## src/rtl/pipeline_pkg.sv

```systemverilog
// Shared pipeline definitions: decoder instruction IDs, forward selects, hazard FSM states
// and the in-flight scoreboard slot layout.
package pipeline_pkg;

    localparam logic [5:0] ID_ADD        = 6'd0;
    localparam logic [5:0] ID_ADDI       = 6'd10;
    localparam logic [5:0] ID_LB         = 6'd19;
    localparam logic [5:0] ID_SB         = 6'd24;
    localparam logic [5:0] ID_BEQ        = 6'd27;
    localparam logic [5:0] ID_JAL        = 6'd33;
    localparam logic [5:0] ID_JALR       = 6'd34;
    localparam logic [5:0] ID_LUI        = 6'd35;
    localparam logic [5:0] ID_AUIPC      = 6'd36;
    localparam logic [5:0] ID_LAST_LEGAL = 6'd36;

    localparam logic [1:0] FWD_RF  = 2'd0;
    localparam logic [1:0] FWD_MEM = 2'd1;
    localparam logic [1:0] FWD_WB  = 2'd2;

    typedef enum logic [1:0] {
        StRun   = 2'd0,
        StDrain = 2'd1,
        StTrap  = 2'd2
    } hs_state_e;

    typedef struct packed {
        logic use_rs1;
        logic use_rs2;
        logic wr;
        logic is_load;
        logic illegal;
    } instr_class_t;

    typedef struct packed {
        logic       valid;
        logic       wr;
        logic [4:0] rd;
        logic       is_load;
        logic [4:0] rs1;
        logic [4:0] rs2;
        logic       use_rs1;
        logic       use_rs2;
    } slot_t;

    // A load still in MEM has no data yet, so only non-load MEM results may be forwarded.
    function automatic logic [1:0] fwd_select(input logic used, input logic [4:0] rs,
                                              input slot_t mem, input slot_t wb);
        logic [1:0] sel;
        sel = FWD_RF;
        if (used && rs != 5'd0) begin
            if (mem.valid && mem.wr && !mem.is_load && mem.rd == rs) begin
                sel = FWD_MEM;
            end else if (wb.valid && wb.wr && wb.rd == rs) begin
                sel = FWD_WB;
            end
        end
        return sel;
    endfunction

endpackage

```

## src/rtl/hazard_scheduler_if.sv

```systemverilog
// Decode-side handshake between the ID stage and the hazard scheduler.
interface hazard_scheduler_if #(
    parameter int unsigned CNT_W = 16
) ();
    logic             id_valid;
    logic [5:0]       id_instr;
    logic [4:0]       id_rd;
    logic [4:0]       id_rs1;
    logic [4:0]       id_rs2;
    logic             ex_redirect;
    logic             trap_ack;
    logic             stall_fetch;
    logic             flush;
    logic             issue_valid;
    logic [1:0]       ex_fwd_rs1;
    logic [1:0]       ex_fwd_rs2;
    logic             trap_req;
    logic [CNT_W-1:0] stall_count;

    modport master (
        output id_valid, id_instr, id_rd, id_rs1, id_rs2, ex_redirect, trap_ack,
        input  stall_fetch, flush, issue_valid, ex_fwd_rs1, ex_fwd_rs2, trap_req, stall_count
    );

    modport slave (
        input  id_valid, id_instr, id_rd, id_rs1, id_rs2, ex_redirect, trap_ack,
        output stall_fetch, flush, issue_valid, ex_fwd_rs1, ex_fwd_rs2, trap_req, stall_count
    );
endinterface

```

## src/rtl/instr_class_decode.sv

```systemverilog
// Maps a 6-bit decoder instruction ID to its operand usage, write-back and load flags.
module instr_class_decode
    import pipeline_pkg::*;
(
    input  logic [5:0]   instr_id,
    output instr_class_t instr_cls
);

    always_comb begin
        instr_cls = '0;
        case (instr_id) inside
            [ID_ADD : ID_ADDI - 6'd1]: begin
                instr_cls.use_rs1 = 1'b1;
                instr_cls.use_rs2 = 1'b1;
                instr_cls.wr      = 1'b1;
            end
            [ID_ADDI : ID_LB - 6'd1]: begin
                instr_cls.use_rs1 = 1'b1;
                instr_cls.wr      = 1'b1;
            end
            [ID_LB : ID_SB - 6'd1]: begin
                instr_cls.use_rs1 = 1'b1;
                instr_cls.wr      = 1'b1;
                instr_cls.is_load = 1'b1;
            end
            [ID_SB : ID_JAL - 6'd1]: begin
                // Stores and branches read both sources and write nothing.
                instr_cls.use_rs1 = 1'b1;
                instr_cls.use_rs2 = 1'b1;
            end
            ID_JAL: instr_cls.wr = 1'b1;
            ID_JALR: begin
                instr_cls.use_rs1 = 1'b1;
                instr_cls.wr      = 1'b1;
            end
            [ID_LUI : ID_AUIPC]: instr_cls.wr = 1'b1;
            default: instr_cls.illegal = (instr_id > ID_LAST_LEGAL);
        endcase
    end

endmodule

```

## src/rtl/hazard_scheduler.sv

```systemverilog
// ID-stage hazard controller: load-use stalls, EX forwarding selects, and drain-then-trap
// handling of illegal instructions, backed by an EX/MEM/WB scoreboard.
module hazard_scheduler
    import pipeline_pkg::*;
#(
    parameter int unsigned CNT_W = 16
) (
    input logic               clock,
    input logic               reset_n,
    hazard_scheduler_if.slave bus
);

    hs_state_e        state_q, state_d;
    slot_t            ex_q, mem_q, wb_q, ex_d;
    logic [CNT_W-1:0] stall_count_q, stall_count_d;
    instr_class_t     id_cls;
    logic             rs1_hit, rs2_hit, load_use;
    logic             stall_fetch, flush, issue_valid;
    logic             unused_wb;

    instr_class_decode u_decode (
        .instr_id  (bus.id_instr),
        .instr_cls (id_cls)
    );

    assign rs1_hit  = id_cls.use_rs1 && (bus.id_rs1 != 5'd0) && (bus.id_rs1 == ex_q.rd);
    assign rs2_hit  = id_cls.use_rs2 && (bus.id_rs2 != 5'd0) && (bus.id_rs2 == ex_q.rd);
    assign load_use = bus.id_valid && ex_q.valid && ex_q.is_load && ex_q.wr && (rs1_hit || rs2_hit);

    always_comb begin
        stall_fetch = 1'b0;
        flush       = 1'b0;
        issue_valid = 1'b0;
        state_d     = state_q;
        unique case (state_q)
            StRun: begin
                if (bus.ex_redirect) begin
                    flush = 1'b1;
                end else if (load_use) begin
                    stall_fetch = 1'b1;
                end else if (bus.id_valid && id_cls.illegal) begin
                    stall_fetch = 1'b1;
                    state_d     = StDrain;
                end else begin
                    issue_valid = bus.id_valid;
                end
            end
            StDrain: begin
                // A redirect means the illegal instruction was on the wrong path.
                if (bus.ex_redirect) begin
                    flush   = 1'b1;
                    state_d = StRun;
                end else begin
                    stall_fetch = 1'b1;
                    if (!ex_q.valid && !mem_q.valid && !wb_q.valid) begin
                        state_d = StTrap;
                    end
                end
            end
            StTrap: begin
                stall_fetch = 1'b1;
                if (bus.trap_ack) begin
                    flush   = 1'b1;
                    state_d = StRun;
                end
            end
            default: state_d = StRun;
        endcase
    end

    always_comb begin
        ex_d         = '0;
        ex_d.valid   = issue_valid;
        ex_d.wr      = id_cls.wr && (bus.id_rd != 5'd0);
        ex_d.rd      = bus.id_rd;
        ex_d.is_load = id_cls.is_load;
        ex_d.rs1     = bus.id_rs1;
        ex_d.rs2     = bus.id_rs2;
        ex_d.use_rs1 = id_cls.use_rs1;
        ex_d.use_rs2 = id_cls.use_rs2;
    end

    assign stall_count_d = (stall_fetch && stall_count_q != {CNT_W{1'b1}}) ?
                           stall_count_q + 1'b1 : stall_count_q;

    always_ff @(posedge clock or negedge reset_n) begin
        if (!reset_n) begin
            state_q       <= StRun;
            ex_q          <= '0;
            mem_q         <= '0;
            wb_q          <= '0;
            stall_count_q <= '0;
        end else begin
            state_q       <= state_d;
            ex_q          <= ex_d;
            mem_q         <= ex_q;
            wb_q          <= mem_q;
            stall_count_q <= stall_count_d;
        end
    end

    assign unused_wb = ^{wb_q.is_load, wb_q.rs1, wb_q.rs2, wb_q.use_rs1, wb_q.use_rs2};

    assign bus.stall_fetch = stall_fetch;
    assign bus.flush       = flush;
    assign bus.issue_valid = issue_valid;
    assign bus.ex_fwd_rs1  = fwd_select(ex_q.valid && ex_q.use_rs1, ex_q.rs1, mem_q, wb_q);
    assign bus.ex_fwd_rs2  = fwd_select(ex_q.valid && ex_q.use_rs2, ex_q.rs2, mem_q, wb_q);
    assign bus.trap_req    = (state_q == StTrap);
    assign bus.stall_count = stall_count_q;

endmodule
```

## src/flat_wrapper.sv

```systemverilog
// flat-port wrapper written by rule: the top's interface ports become plain ports
module hazard_scheduler_flat import pipeline_pkg::*;
#(
    parameter int unsigned CNT_W = 16
)
  (clock, reset_n, bus_id_valid, bus_id_instr, bus_id_rd, bus_id_rs1, bus_id_rs2, bus_ex_redirect, bus_trap_ack, bus_stall_fetch, bus_flush, bus_issue_valid, bus_ex_fwd_rs1, bus_ex_fwd_rs2, bus_trap_req, bus_stall_count);
  hazard_scheduler_if #(.CNT_W(CNT_W)) bus_i ();
  input logic clock;
  input logic reset_n;
  input wire logic [$bits(bus_i.id_valid)-1:0] bus_id_valid;
  input wire logic [$bits(bus_i.id_instr)-1:0] bus_id_instr;
  input wire logic [$bits(bus_i.id_rd)-1:0] bus_id_rd;
  input wire logic [$bits(bus_i.id_rs1)-1:0] bus_id_rs1;
  input wire logic [$bits(bus_i.id_rs2)-1:0] bus_id_rs2;
  input wire logic [$bits(bus_i.ex_redirect)-1:0] bus_ex_redirect;
  input wire logic [$bits(bus_i.trap_ack)-1:0] bus_trap_ack;
  output wire logic [$bits(bus_i.stall_fetch)-1:0] bus_stall_fetch;
  output wire logic [$bits(bus_i.flush)-1:0] bus_flush;
  output wire logic [$bits(bus_i.issue_valid)-1:0] bus_issue_valid;
  output wire logic [$bits(bus_i.ex_fwd_rs1)-1:0] bus_ex_fwd_rs1;
  output wire logic [$bits(bus_i.ex_fwd_rs2)-1:0] bus_ex_fwd_rs2;
  output wire logic [$bits(bus_i.trap_req)-1:0] bus_trap_req;
  output wire logic [$bits(bus_i.stall_count)-1:0] bus_stall_count;
  assign bus_i.id_valid = bus_id_valid;
  assign bus_i.id_instr = bus_id_instr;
  assign bus_i.id_rd = bus_id_rd;
  assign bus_i.id_rs1 = bus_id_rs1;
  assign bus_i.id_rs2 = bus_id_rs2;
  assign bus_i.ex_redirect = bus_ex_redirect;
  assign bus_i.trap_ack = bus_trap_ack;
  assign bus_stall_fetch = bus_i.stall_fetch;
  assign bus_flush = bus_i.flush;
  assign bus_issue_valid = bus_i.issue_valid;
  assign bus_ex_fwd_rs1 = bus_i.ex_fwd_rs1;
  assign bus_ex_fwd_rs2 = bus_i.ex_fwd_rs2;
  assign bus_trap_req = bus_i.trap_req;
  assign bus_stall_count = bus_i.stall_count;
  hazard_scheduler #(.CNT_W(CNT_W)) u_core (.clock(clock), .reset_n(reset_n), .bus(bus_i));
endmodule
```

## config.mk

```make
export PLATFORM = ihp-sg13g2
export DESIGN_NAME = hazard_scheduler_flat
export DESIGN_NICKNAME = d
export VERILOG_FILES = /design/src/rtl/pipeline_pkg.sv /design/src/rtl/hazard_scheduler_if.sv /design/src/rtl/instr_class_decode.sv /design/src/rtl/hazard_scheduler.sv /design/src/flat_wrapper.sv
export SDC_FILE = /design/constraint.sdc
export NUM_CORES = 1
export LEC_CHECK = 0
export BUFFER_PORTS_ARGS = -buffer_cell sg13g2_buf_2
export CORE_AREA = 24 24 114 117
export CTS_CLUSTER_DIAMETER = 100
export DETAILED_ROUTE_END_ITERATION = 7
export DIE_AREA = 0 0 138 141
export GPL_ROUTABILITY_DRIVEN = 0
export PLACE_DENSITY = 0.82
export SYNTH_ARGS = -nofsm -noshare
export SYNTH_HDL_FRONTEND = slang
export SYNTH_SLANG_ARGS = --single-unit
```

## constraint.sdc

```tcl
create_clock -name clock -period 1.8 [get_ports clock]
set_input_delay 0.27 -clock clock [delete_from_list [all_inputs] [get_ports clock]]
set_output_delay 0.27 -clock clock [all_outputs]
set_load 0.01 [all_outputs]
```

==> results.sh, run 1 <==
export IMPL_syn_area_mm2=0.00429
export IMPL_final_seq_area_mm2=0.00260
export IMPL_drive_above_1_share=0.215
export IMPL_maxSlewHeadroom=0.899
export IMPL_min_path_cells=1
export IMPL_grt_pass1_vias=1759
export IMPL_cts_setup_buffers=0
export IMPL_netlist_instances=206
export IMPL_fmax_mhz=655
export IMPL_min_path_type="in -> reg"
export IMPL_nets=300
export IMPL_fillers=380
export IMPL_cts_hold_fix_buffers=0
export IMPL_hold_violations=0
export IMPL_crit_required_ns=1.53
export IMPL_p_per_area_mw_per_mm2=471
export IMPL_tap_cells=0
export IMPL_drt_iter0_markers=72
export IMPL_dp_hpwl_um=5720
export IMPL_maxCapViolations=0
export IMPL_yosysTopAreaCellShare=0.605
export IMPL_cts_tree="done"
export IMPL_clk_latency_ns=0.23
export IMPL_syn_to_final_growth_pct=14.4
export IMPL_worstSetupEndpointType="output port"
export IMPL_antenna_found_initial=0
export IMPL_period_minus_slack_ns=1.53
export IMPL_yosysTopAreaCell="dfrbpq_1"
export IMPL_path_class="reg -> out"
export IMPL_setup_viol=0
export IMPL_dieArea_mm2=0.0195
export IMPL_start_util=0.550
export IMPL_synthDistinctLibCells=27
export IMPL_netlist_top_cells_area="dfrbpq_1 (60%), xnor2_1 (8.1%), xor2_1 (5.7%), nand4_1 (3.3%), nor4_1 (3.0%)"
export IMPL_finalPower_uw=2310
export IMPL_startpoint_type="flip-flop"
export IMPL_tightest_slew_ns=0.254
export IMPL_clock_skew_ns=0.00316
export IMPL_cp_cell_sequence="xnor2_1 > nand4_1 > a21oi_1 > a221oi_1 > nor2_2 > buf_2"
export IMPL_remaining_drc_errors=0
export IMPL_syn_avg_cell_area_um2=20.8
export IMPL_drt_pre_antenna_iters=4
export IMPL_vdd_drop_max_mv=4.55
export IMPL_yosysWarningCount=1
export IMPL_cpMaxStageDelayCell="dfrbpq_1"
export IMPL_report_final_slew_viol_count=0
export IMPL_fp_dieH_um=141
export IMPL_h_tree_depth=3
export IMPL_grt_overflow_total=0
export IMPL_coreArea_mm2=0.00780
export IMPL_final_antenna_net_count=0
export IMPL_cts_root_buf="buf_4"
export IMPL_portBuffers=49
export IMPL_cts_sinks=53
export IMPL_setup_tns_ns=0
export IMPL_cp_arrival_ns=1.26
export IMPL_groute_usage_overall=0.0518
export IMPL_critical_path_max_stage_delay_ns=0.22
export IMPL_synth_ff_latch_count=53
export IMPL_rsz0062_at_grt="false"
export IMPL_ys_seq_area_frac=0.605
export IMPL_die_w_um=138
export IMPL_grt_pass1_wl_um=11100
export IMPL_syn_num_nets=232
export IMPL_cts_resized=0
export IMPL_r2r_setup_slack_ns=0.36
export IMPL_ioPinCount=50
export IMPL_routed_via_count=1680
export IMPL_post_route_period_util=0.848
export IMPL_avgRoutedWirePerCell_um=25.5
export IMPL_grt_max_degree=9
export IMPL_leakagePower_uw=0.209
export IMPL_status="finished clean"
export IMPL_diodes=0
export IMPL_drv_fanout=0
export IMPL_finalWirelength_um=7000
export IMPL_rr_worst_depth=8
export IMPL_multi_input_area_mm2=0.00161
export IMPL_cts_buffers=9
export IMPL_rows=23
export IMPL_viasPerCell=6.11
export IMPL_path_max_fanout=8
export IMPL_cts_buffer_depth=2
export IMPL_clk_pin_slew_ns=0.05
-- kinds of logic (layout without fill, tap and decap cells) --
family	after synthesis	count (layout)	share of synthesized area
xor+xnor	41	41	0.139
buf+inv	10	79	0.0211
simple gates	82	82	0.183
flops	53	53	0.605
compound gates	18	18	0.0439
mux	2	2	0.00845
-- critical path: cells and delay by family (launching register included) --
kind | cells | cell delay, ns
xor gates and xnor gates | 1 | 0.10
and+or+nand+nor | 2 | 0.28
DFF | 1 | 0.22
buffers and inverters | 1 | 0.13
AOI/OAI and AO/OA | 2 | 0.29
-- through the flow --
stage	hold WS, ns	area, µm²	cells	util	setup WS (ns)
after floorplan	0.193	4290	206	-	0.508
after global placement	0.199	4760	263	0.611	0.236
after detailed placement	0.200	4760	263	0.611	0.219
after CTS	0.119	4910	275	0.629	0.248
after global routing	0.0874	4910	275	0.629	0.0690
final	0.131	4910	275	0.629	0.273
-- worst paths after layout --
kind                                 start                    endpoint
hold reg to reg            u_core.ex_q[12]            u_core.mem_q[12]
setup / recovery           u_core.ex_q[13]             bus_stall_fetch
max in group asynchronous          reset_n   u_core.bus.stall_count[3]
min in group asynchronous          reset_n              u_core.ex_q[3]
hold / removal                bus_id_rd[0]             u_core.ex_q[13]
setup reg to reg           u_core.ex_q[13]  u_core.bus.stall_count[14]
-- final cells by class --
type                       count  share of cell area
inverter                       7             0.00776
sequential                    53               0.529
clock inverter                 3             0.00332
clock buffer                   9              0.0266
multi-input combinational    143               0.327
timing repair buffer          60               0.107
-- routing by layer --
metal	wire (µm)	global-route usage
Metal3	3180	0.0829
Metal5	0	0
Metal2	3730	0.130
Metal4	101	0
-- Yosys cell counts (all sizes together) --
cell    number
a22oi        3
dfrbpq      53
nor4        12
nor2         8
or4          1
nand2b       2
a21oi        4
buf          3
and3         2
nand2        9
nor2b        4
mux2         2
nand3b       1
xor2        17
nor3         8
or3          2
a21o         4
nand3       13
and2         4
inv          7
a221oi       1
nand4       13
or2          3
o21ai        6
xnor2       24
-- placed cells by master (no fill, tap or decap), types with 7 or more instances in the layout --
cell type,n
xor2_1,17
nand2_1,9
dfrbpq_1,53
buf_4,9
inv_1,10
nor2_1,7
nor4_1,12
buf_2,49
xnor2_1,24
nand4_1,13
nand3_1,13
nor3_1,8
buf_1,11
-- power breakdown --
part | total (µW) | switching (µW) | internal (µW)
combinational | 185 | 93.0 | 91.7
sequential | 1710 | 45.2 | 1660
clock | 424 | 235 | 189
total | 2310 | 373 | 1940
-- registers in the layout, summed over array words and instances, names as in the netlist --
name / flops
u_core.mem_q: 8
u_core.bus.stall_count: 16
u_core.wb_q: 7
u_core.ex_q: 20
u_core.state_q: 2
Power figures use the tool's default switching activity.
==> run 2: changes to the inputs <==
==> constraint.sdc (replaced) <==
create_clock -name clock -period 1.55 [get_ports clock]
set_input_delay 0.2325 -clock clock [delete_from_list [all_inputs] [get_ports clock]]
set_output_delay 0.2325 -clock clock [all_outputs]
set_load 0.01 [all_outputs]
==> run 2 against run 1 <==
Clock skew increased by 0.0039 ns. Critical endpoint is now u_core.bus.stall_count[11]. Clock power up 16%. Largest power group unchanged. Largest cell class unchanged. Global-route usage rose by 0.26 points. Hold slack worse by 0.036 ns. Utilization rose by 0.88 points. Via count grew 2.8%.
==> results.sh, run 2 (synthesis results as in run 1) <==
export IMPL_syn_to_final_growth_pct=16.0
export IMPL_tightest_slew_ns=0.222
export IMPL_swShare=0.164
export IMPL_fmax_mhz=705
export IMPL_dp_hpwl_um=6060
export IMPL_remaining_drc_errors=0
export IMPL_cpMaxStageDelayCell="dfrbpq_1"
export IMPL_maxSlewHeadroom=0.912
export IMPL_clk_latency_ns=0.23
export IMPL_grt_max_degree=9
export IMPL_nets=304
export IMPL_crit_required_ns=1.66
export IMPL_leakagePower_uw=0.205
export IMPL_period_minus_slack_ns=1.42
export IMPL_dpl_worst_slack_ns=-0.00870
export IMPL_critPathTopFamily="simple AND/OR/NAND/NOR gates"
export IMPL_combinationalPowerShare=0.084
export IMPL_cp_arrival_ns=1.53
export IMPL_finalWirelength_um=7420
export IMPL_drv_fanout=0
export IMPL_vdd_drop_max_mv=3.19
export IMPL_pwr_share_clk=0.182
export IMPL_fillers=385
export IMPL_tap_cells=0
export IMPL_cts_hold_fix_buffers=0
export IMPL_r2r_setup_slack_ns=0.13
export IMPL_report_final_slew_viol_count=0
export IMPL_die_w_um=138
export IMPL_status="finished clean"
export IMPL_h_tree_depth=3
export IMPL_largest_register_ffs=20
export IMPL_cts_sinks=53
export IMPL_largest_register="u_core.ex_q"
export IMPL_power_switching_uw=443
export IMPL_critical_path_max_stage_delay_ns=0.22
export IMPL_coreArea_mm2=0.00780
export IMPL_grt_pass1_vias=1804
export IMPL_final_cell_mix="dfrbpq_1 (53), buf_2 (51), xnor2_1 (24)"
export IMPL_drt_iter0_markers=65
export IMPL_setup_viol=0
export IMPL_clock_skew_ns=0.00703
export IMPL_drt_pre_antenna_iters=4
export IMPL_grt_overflow_total=0
export IMPL_routed_via_count=1727
export IMPL_cts_root_buf="buf_4"
export IMPL_routed_wl_metal4_um=153
export IMPL_p_per_area_mw_per_mm2=543
export IMPL_worstSetupEndpointType="flip-flop"
export IMPL_path_class="reg -> reg"
export IMPL_diodes=0
export IMPL_avgRoutedWirePerCell_um=26.6
export IMPL_wl_metal2_um=3980
export IMPL_post_route_period_util=0.915
export IMPL_groute_usage_overall=0.0544
export IMPL_start_util=0.550
export IMPL_power_internal_uw=2260
export IMPL_pwr_share_seq=0.734
export IMPL_hold_violations=0
export IMPL_path_max_fanout=8
export IMPL_cp_cell_sequence="xnor2_1 > nand4_1 > a21oi_2 > a221oi_1 > nor2_2 > buf_2 > buf_8 > nand4_1 > xnor2_1"
export IMPL_dieArea_mm2=0.0195
export IMPL_grt_pass1_wl_um=11600
export IMPL_min_path_type="in -> reg"
export IMPL_dpl_cell_count=266
export IMPL_antenna_found_initial=0
export IMPL_critical_path_buf_inv_count=2
export IMPL_clk_pin_slew_ns=0.04
export IMPL_hold_ws_ns=0.0943
export IMPL_wl_metal3_um=3290
export IMPL_startpoint_type="flip-flop"
export IMPL_portBuffers=49
export IMPL_fp_dieH_um=141
export IMPL_rsz0062_at_grt="false"
export IMPL_drive_above_1_share=0.233
export IMPL_ioPinCount=50
export IMPL_layout_commonest_cell="dfrbpq_1"
export IMPL_rows=23
export IMPL_cts_buffer_depth=2
export IMPL_setup_slack_ns=0.132
export IMPL_maxCapViolations=0
export IMPL_cts_buffers=9
export IMPL_final_antenna_net_count=0
export IMPL_final_instance_count_excl_fill=279
export IMPL_cts_tree="done"
export IMPL_finalPower_uw=2700
export IMPL_viasPerCell=6.19
==> run 2: cell types whose count changed in the layout (fill, tap and decap cells not counted), sizes merged <==
cell  delta
buf      +4
==> run 2: timing repair <==
action,4_1_cts,5_1_grt
resized for setup,0,3
endpoints found under the setup margin,1,5
pin swaps,1,3
cloned,0,0
setup buffers,1,0
==> run 2: final cells by class <==
cell class | count | area [µm²] | area share
clock buffer | 9 | 131 | 0.0262
clock inverter | 3 | 16.3 | 0.00328
inverter | 7 | 38.1 | 0.00765
multi-input combinational | 143 | 1630 | 0.326
sequential | 53 | 2600 | 0.521
timing repair buffer | 64 | 573 | 0.115
==> run 2: final timing paths <==
path	startpoint	to	cells after the start
max in group asynchronous	reset_n	u_core.bus.stall_count[15]	3
worst min-delay path	bus_id_rd[0]	u_core.ex_q[13]	1
worst max-delay path	u_core.ex_q[13]	u_core.bus.stall_count[11]	9
worst max register to register	u_core.ex_q[13]	u_core.bus.stall_count[11]	9
worst min register to register	u_core.ex_q[12]	u_core.mem_q[12]	0
min in group asynchronous	reset_n	u_core.ex_q[17]	1
==> run 2: worst reg2reg max path, stage by stage (launching register included) <==
cell and delay [ns]:
dfrbpq_1 0.22, xnor2_1 0.10, nand4_1 0.13, a21oi_2 0.11
a221oi_1 0.13, nor2_2 0.14, buf_2 0.14, buf_8 0.09
nand4_1 0.12, xnor2_1 0.12
==> run 2: routing by layer <==
layer / vias up / global-route usage / share of wire
Metal3: 21 / 0.0856 / 0.44
Metal1: 914 / - / -
Metal4: 0 / 0 / 0.021
Metal2: 792 / 0.139 / 0.54
Metal5: - / 0 / 0
==> run 2: power groups by stage <==
stage	registers, µW	clock network, µW	logic (µW)
6_report	1980	493	226
5_1_grt	1990	553	248
4_1_cts	1980	507	226
3_5_place_dp	2010	0	224
3_3_place_gp	2000	0	218
2_1_floorplan	2000	0	102
==> run 2: stage by stage <==
stage	utilization	area (µm²)	setup TNS, ns
after floorplan	-	4290	0
after global placement	0.616	4800	0
after detailed placement	0.616	4800	-0.0121
after CTS	0.636	4960	0
after global routing	0.638	4980	0
final	0.638	4980	0
==> run 3: changes to the inputs <==
--- a/config.mk
+++ b/config.mk
@@ -11,7 +11,7 @@
 export DETAILED_ROUTE_END_ITERATION = 7
 export DIE_AREA = 0 0 138 141
 export GPL_ROUTABILITY_DRIVEN = 0
-export PLACE_DENSITY = 0.82
+export PLACE_DENSITY = 0.91
 export SYNTH_ARGS = -nofsm -noshare
 export SYNTH_HDL_FRONTEND = slang
 export SYNTH_SLANG_ARGS = --single-unit
==> run 3 against run 2 <==
First-iteration DRC count increased to 2.5 times the previous value. Design area increased by 0.15%. Sequential share of layout area about the same. Sequential power about the same. Flip-flop and latch count unchanged. Hold slack got worse by 0.0021 ns. Die area unchanged. Routed wire length increased by 8.2%. Global-route usage increased by 0.51 points. Critical path type unchanged.
==> results.sh, run 3 (synthesis results as in run 1) <==
export IMPL_status="finished clean"
export IMPL_grt_max_degree=9
export IMPL_crit_required_ns=1.67
export IMPL_rr_worst_depth=8
export IMPL_cts_buffers=9
export IMPL_path_class="reg -> reg"
export IMPL_worstReg2RegStart="u_core.ex_q[13]"
export IMPL_drt_pre_antenna_iters=4
export IMPL_fp_dieH_um=141
export IMPL_cts_root_buf="buf_4"
export IMPL_cp_arrival_ns=1.55
export IMPL_drv_fanout=0
export IMPL_vdd_drop_max_mv=4.69
export IMPL_start_util=0.550
export IMPL_final_antenna_net_count=0
export IMPL_layout_commonest_cell="dfrbpq_1"
export IMPL_maxSlewHeadroom=0.892
export IMPL_critical_path_max_stage_delay_ns=0.24
export IMPL_dieArea_mm2=0.0195
export IMPL_worstSetupEndpointType="flip-flop"
export IMPL_hold_violations=0
export IMPL_drive_above_1_share=0.223
export IMPL_min_path_type="in -> reg"
export IMPL_rows=23
export IMPL_groute_usage_overall=0.0595
export IMPL_maxCapViolations=0
export IMPL_cts_tree="done"
export IMPL_final_cell_area_mm2=0.00499
export IMPL_setup_viol=0
export IMPL_fmax_mhz=698
export IMPL_startpoint_type="flip-flop"
export IMPL_clk_latency_ns=0.24
export IMPL_coreArea_mm2=0.00780
export IMPL_cp_cell_sequence="xor2_1 > nor4_1 > a221oi_1 > nor2_2 > buf_2 > buf_1 > nand4_1 > xnor2_1"
export IMPL_dp_hpwl_um=6360
export IMPL_avgRoutedWirePerCell_um=28.5
export IMPL_path_max_fanout=5
export IMPL_antenna_found_initial=0
export IMPL_diodes=0
export IMPL_tap_cells=0
export IMPL_remaining_drc_errors=0
export IMPL_syn_to_final_growth_pct=16.2
export IMPL_ioPinCount=50
export IMPL_cts_hold_fix_buffers=0
export IMPL_clock_skew_ns=0.00678
export IMPL_routed_via_count=1792
export IMPL_grt_overflow_total=0
export IMPL_portBuffers=49
export IMPL_min_delay_start="bus_id_rd[0]"
export IMPL_hold_ws_ns=0.0922
export IMPL_p_per_area_mw_per_mm2=543
export IMPL_finalPower_uw=2710
export IMPL_rsz0062_at_grt="true"
export IMPL_report_final_slew_viol_count=0
export IMPL_drt_iter0_markers=163
export IMPL_largest_register_ffs=20
export IMPL_final_cell_mix="dfrbpq_1 (52), buf_2 (50), xnor2_1 (24)"
export IMPL_period_minus_slack_ns=1.43
export IMPL_min_path_cells=1
export IMPL_h_tree_depth=3
export IMPL_grt_pass1_wl_um=12600
export IMPL_largest_register="u_core.ex_q"
export IMPL_fillers=370
export IMPL_hold_end="u_core.ex_q[13]"
export IMPL_r2r_setup_slack_ns=0.12
export IMPL_rr_endpoint="u_core.bus.stall_count[7]"
export IMPL_setup_tns_ns=0
export IMPL_clk_pin_slew_ns=0.05
export IMPL_viasPerCell=6.35
export IMPL_cts_sinks=53
export IMPL_post_route_period_util=0.925
export IMPL_die_w_um=138
export IMPL_tightest_slew_ns=0.270
export IMPL_finalWirelength_um=8030
export IMPL_place_area_mm2=0.00481
export IMPL_grt_pass1_vias=1810
export IMPL_leakagePower_uw=0.208
export IMPL_cpMaxStageDelayCell="nor4_1"
export IMPL_nets=307
export IMPL_cts_buffer_depth=2
export IMPL_fin_util=0.639
run 3: cell count changes in the layout (fill, tap and decap cells not counted):
cell / before / now
buf_1: 12 / 16
buf_2: 51 / 50
dfrbpq_1: 53 / 52
dfrbpq_2: 0 / 1
nor2b_1: 3 / 4
nor2b_2: 1 / 0
nor4_1: 11 / 12
nor4_2: 1 / 0
run 3: cell type report:
class	count	area [µm²]	area share
multi-input combinational	143	1610	0.323
clock inverter	3	16.3	0.00327
inverter	7	38.1	0.00764
sequential	53	2600	0.521
clock buffer	9	131	0.0262
timing repair buffer	67	593	0.119
run 3: metal layers:
| layer | routed length, µm | track usage | vias up |
|---|---|---|---|
| Metal1 | - | - | 923 |
| Metal3 | 3150 | 0.0820 | 42 |
| Metal4 | 317 | 0.00192 | 2 |
| Metal2 | 4560 | 0.165 | 825 |
| Metal5 | 6 | 0 | - |
run 3: where the power goes:
part	switching, µW	total (µW)	internal, µW
clock network	272	492	220
registers	56.4	1990	1930
logic	119	232	112
total	448	2710	2260
run 3: critical path: cells and delay by family, from the launching register on:
kind,cells,cell delay [ns]
AND/OR/NAND/NOR,3,0.48
XOR/XNOR,2,0.23
buffers and inverters,2,0.22
flip-flops,1,0.21
AO/OA/AOI/OAI,1,0.18
run 3: metrics by stage:
step / cells / worst slack, ns
floorplan: 206 / 0.295
global placement: 267 / 0.0297
detailed placement: 267 / -0.0509
CTS: 281 / 0.0929
global route: 282 / -0.00858
finish: 282 / 0.117
run 3: how the worst max path moves through the flow:
stage | from | to | depth (start not counted)
global placement | bus_id_instr[2] | u_core.bus.stall_count[11] | 9
floorplan | bus_id_instr[0] | u_core.bus.stall_count[8] | 8
global route | u_core.ex_q[15] | u_core.bus.stall_count[6] | 9
CTS | u_core.state_q[0] | bus_stall_fetch | 6
detailed placement | bus_id_instr[2] | u_core.bus.stall_count[7] | 9
finish | u_core.ex_q[13] | u_core.bus.stall_count[7] | 8
run 3: repair_timing:
| item | CTS | global route |
|---|---|---|
| setup buffers | 2 | 1 |
| resized for setup | 0 | 2 |
| gates cloned | 0 | 0 |
| setup endpoints to repair | 1 | 5 |
| pin swaps | 1 | 2 |
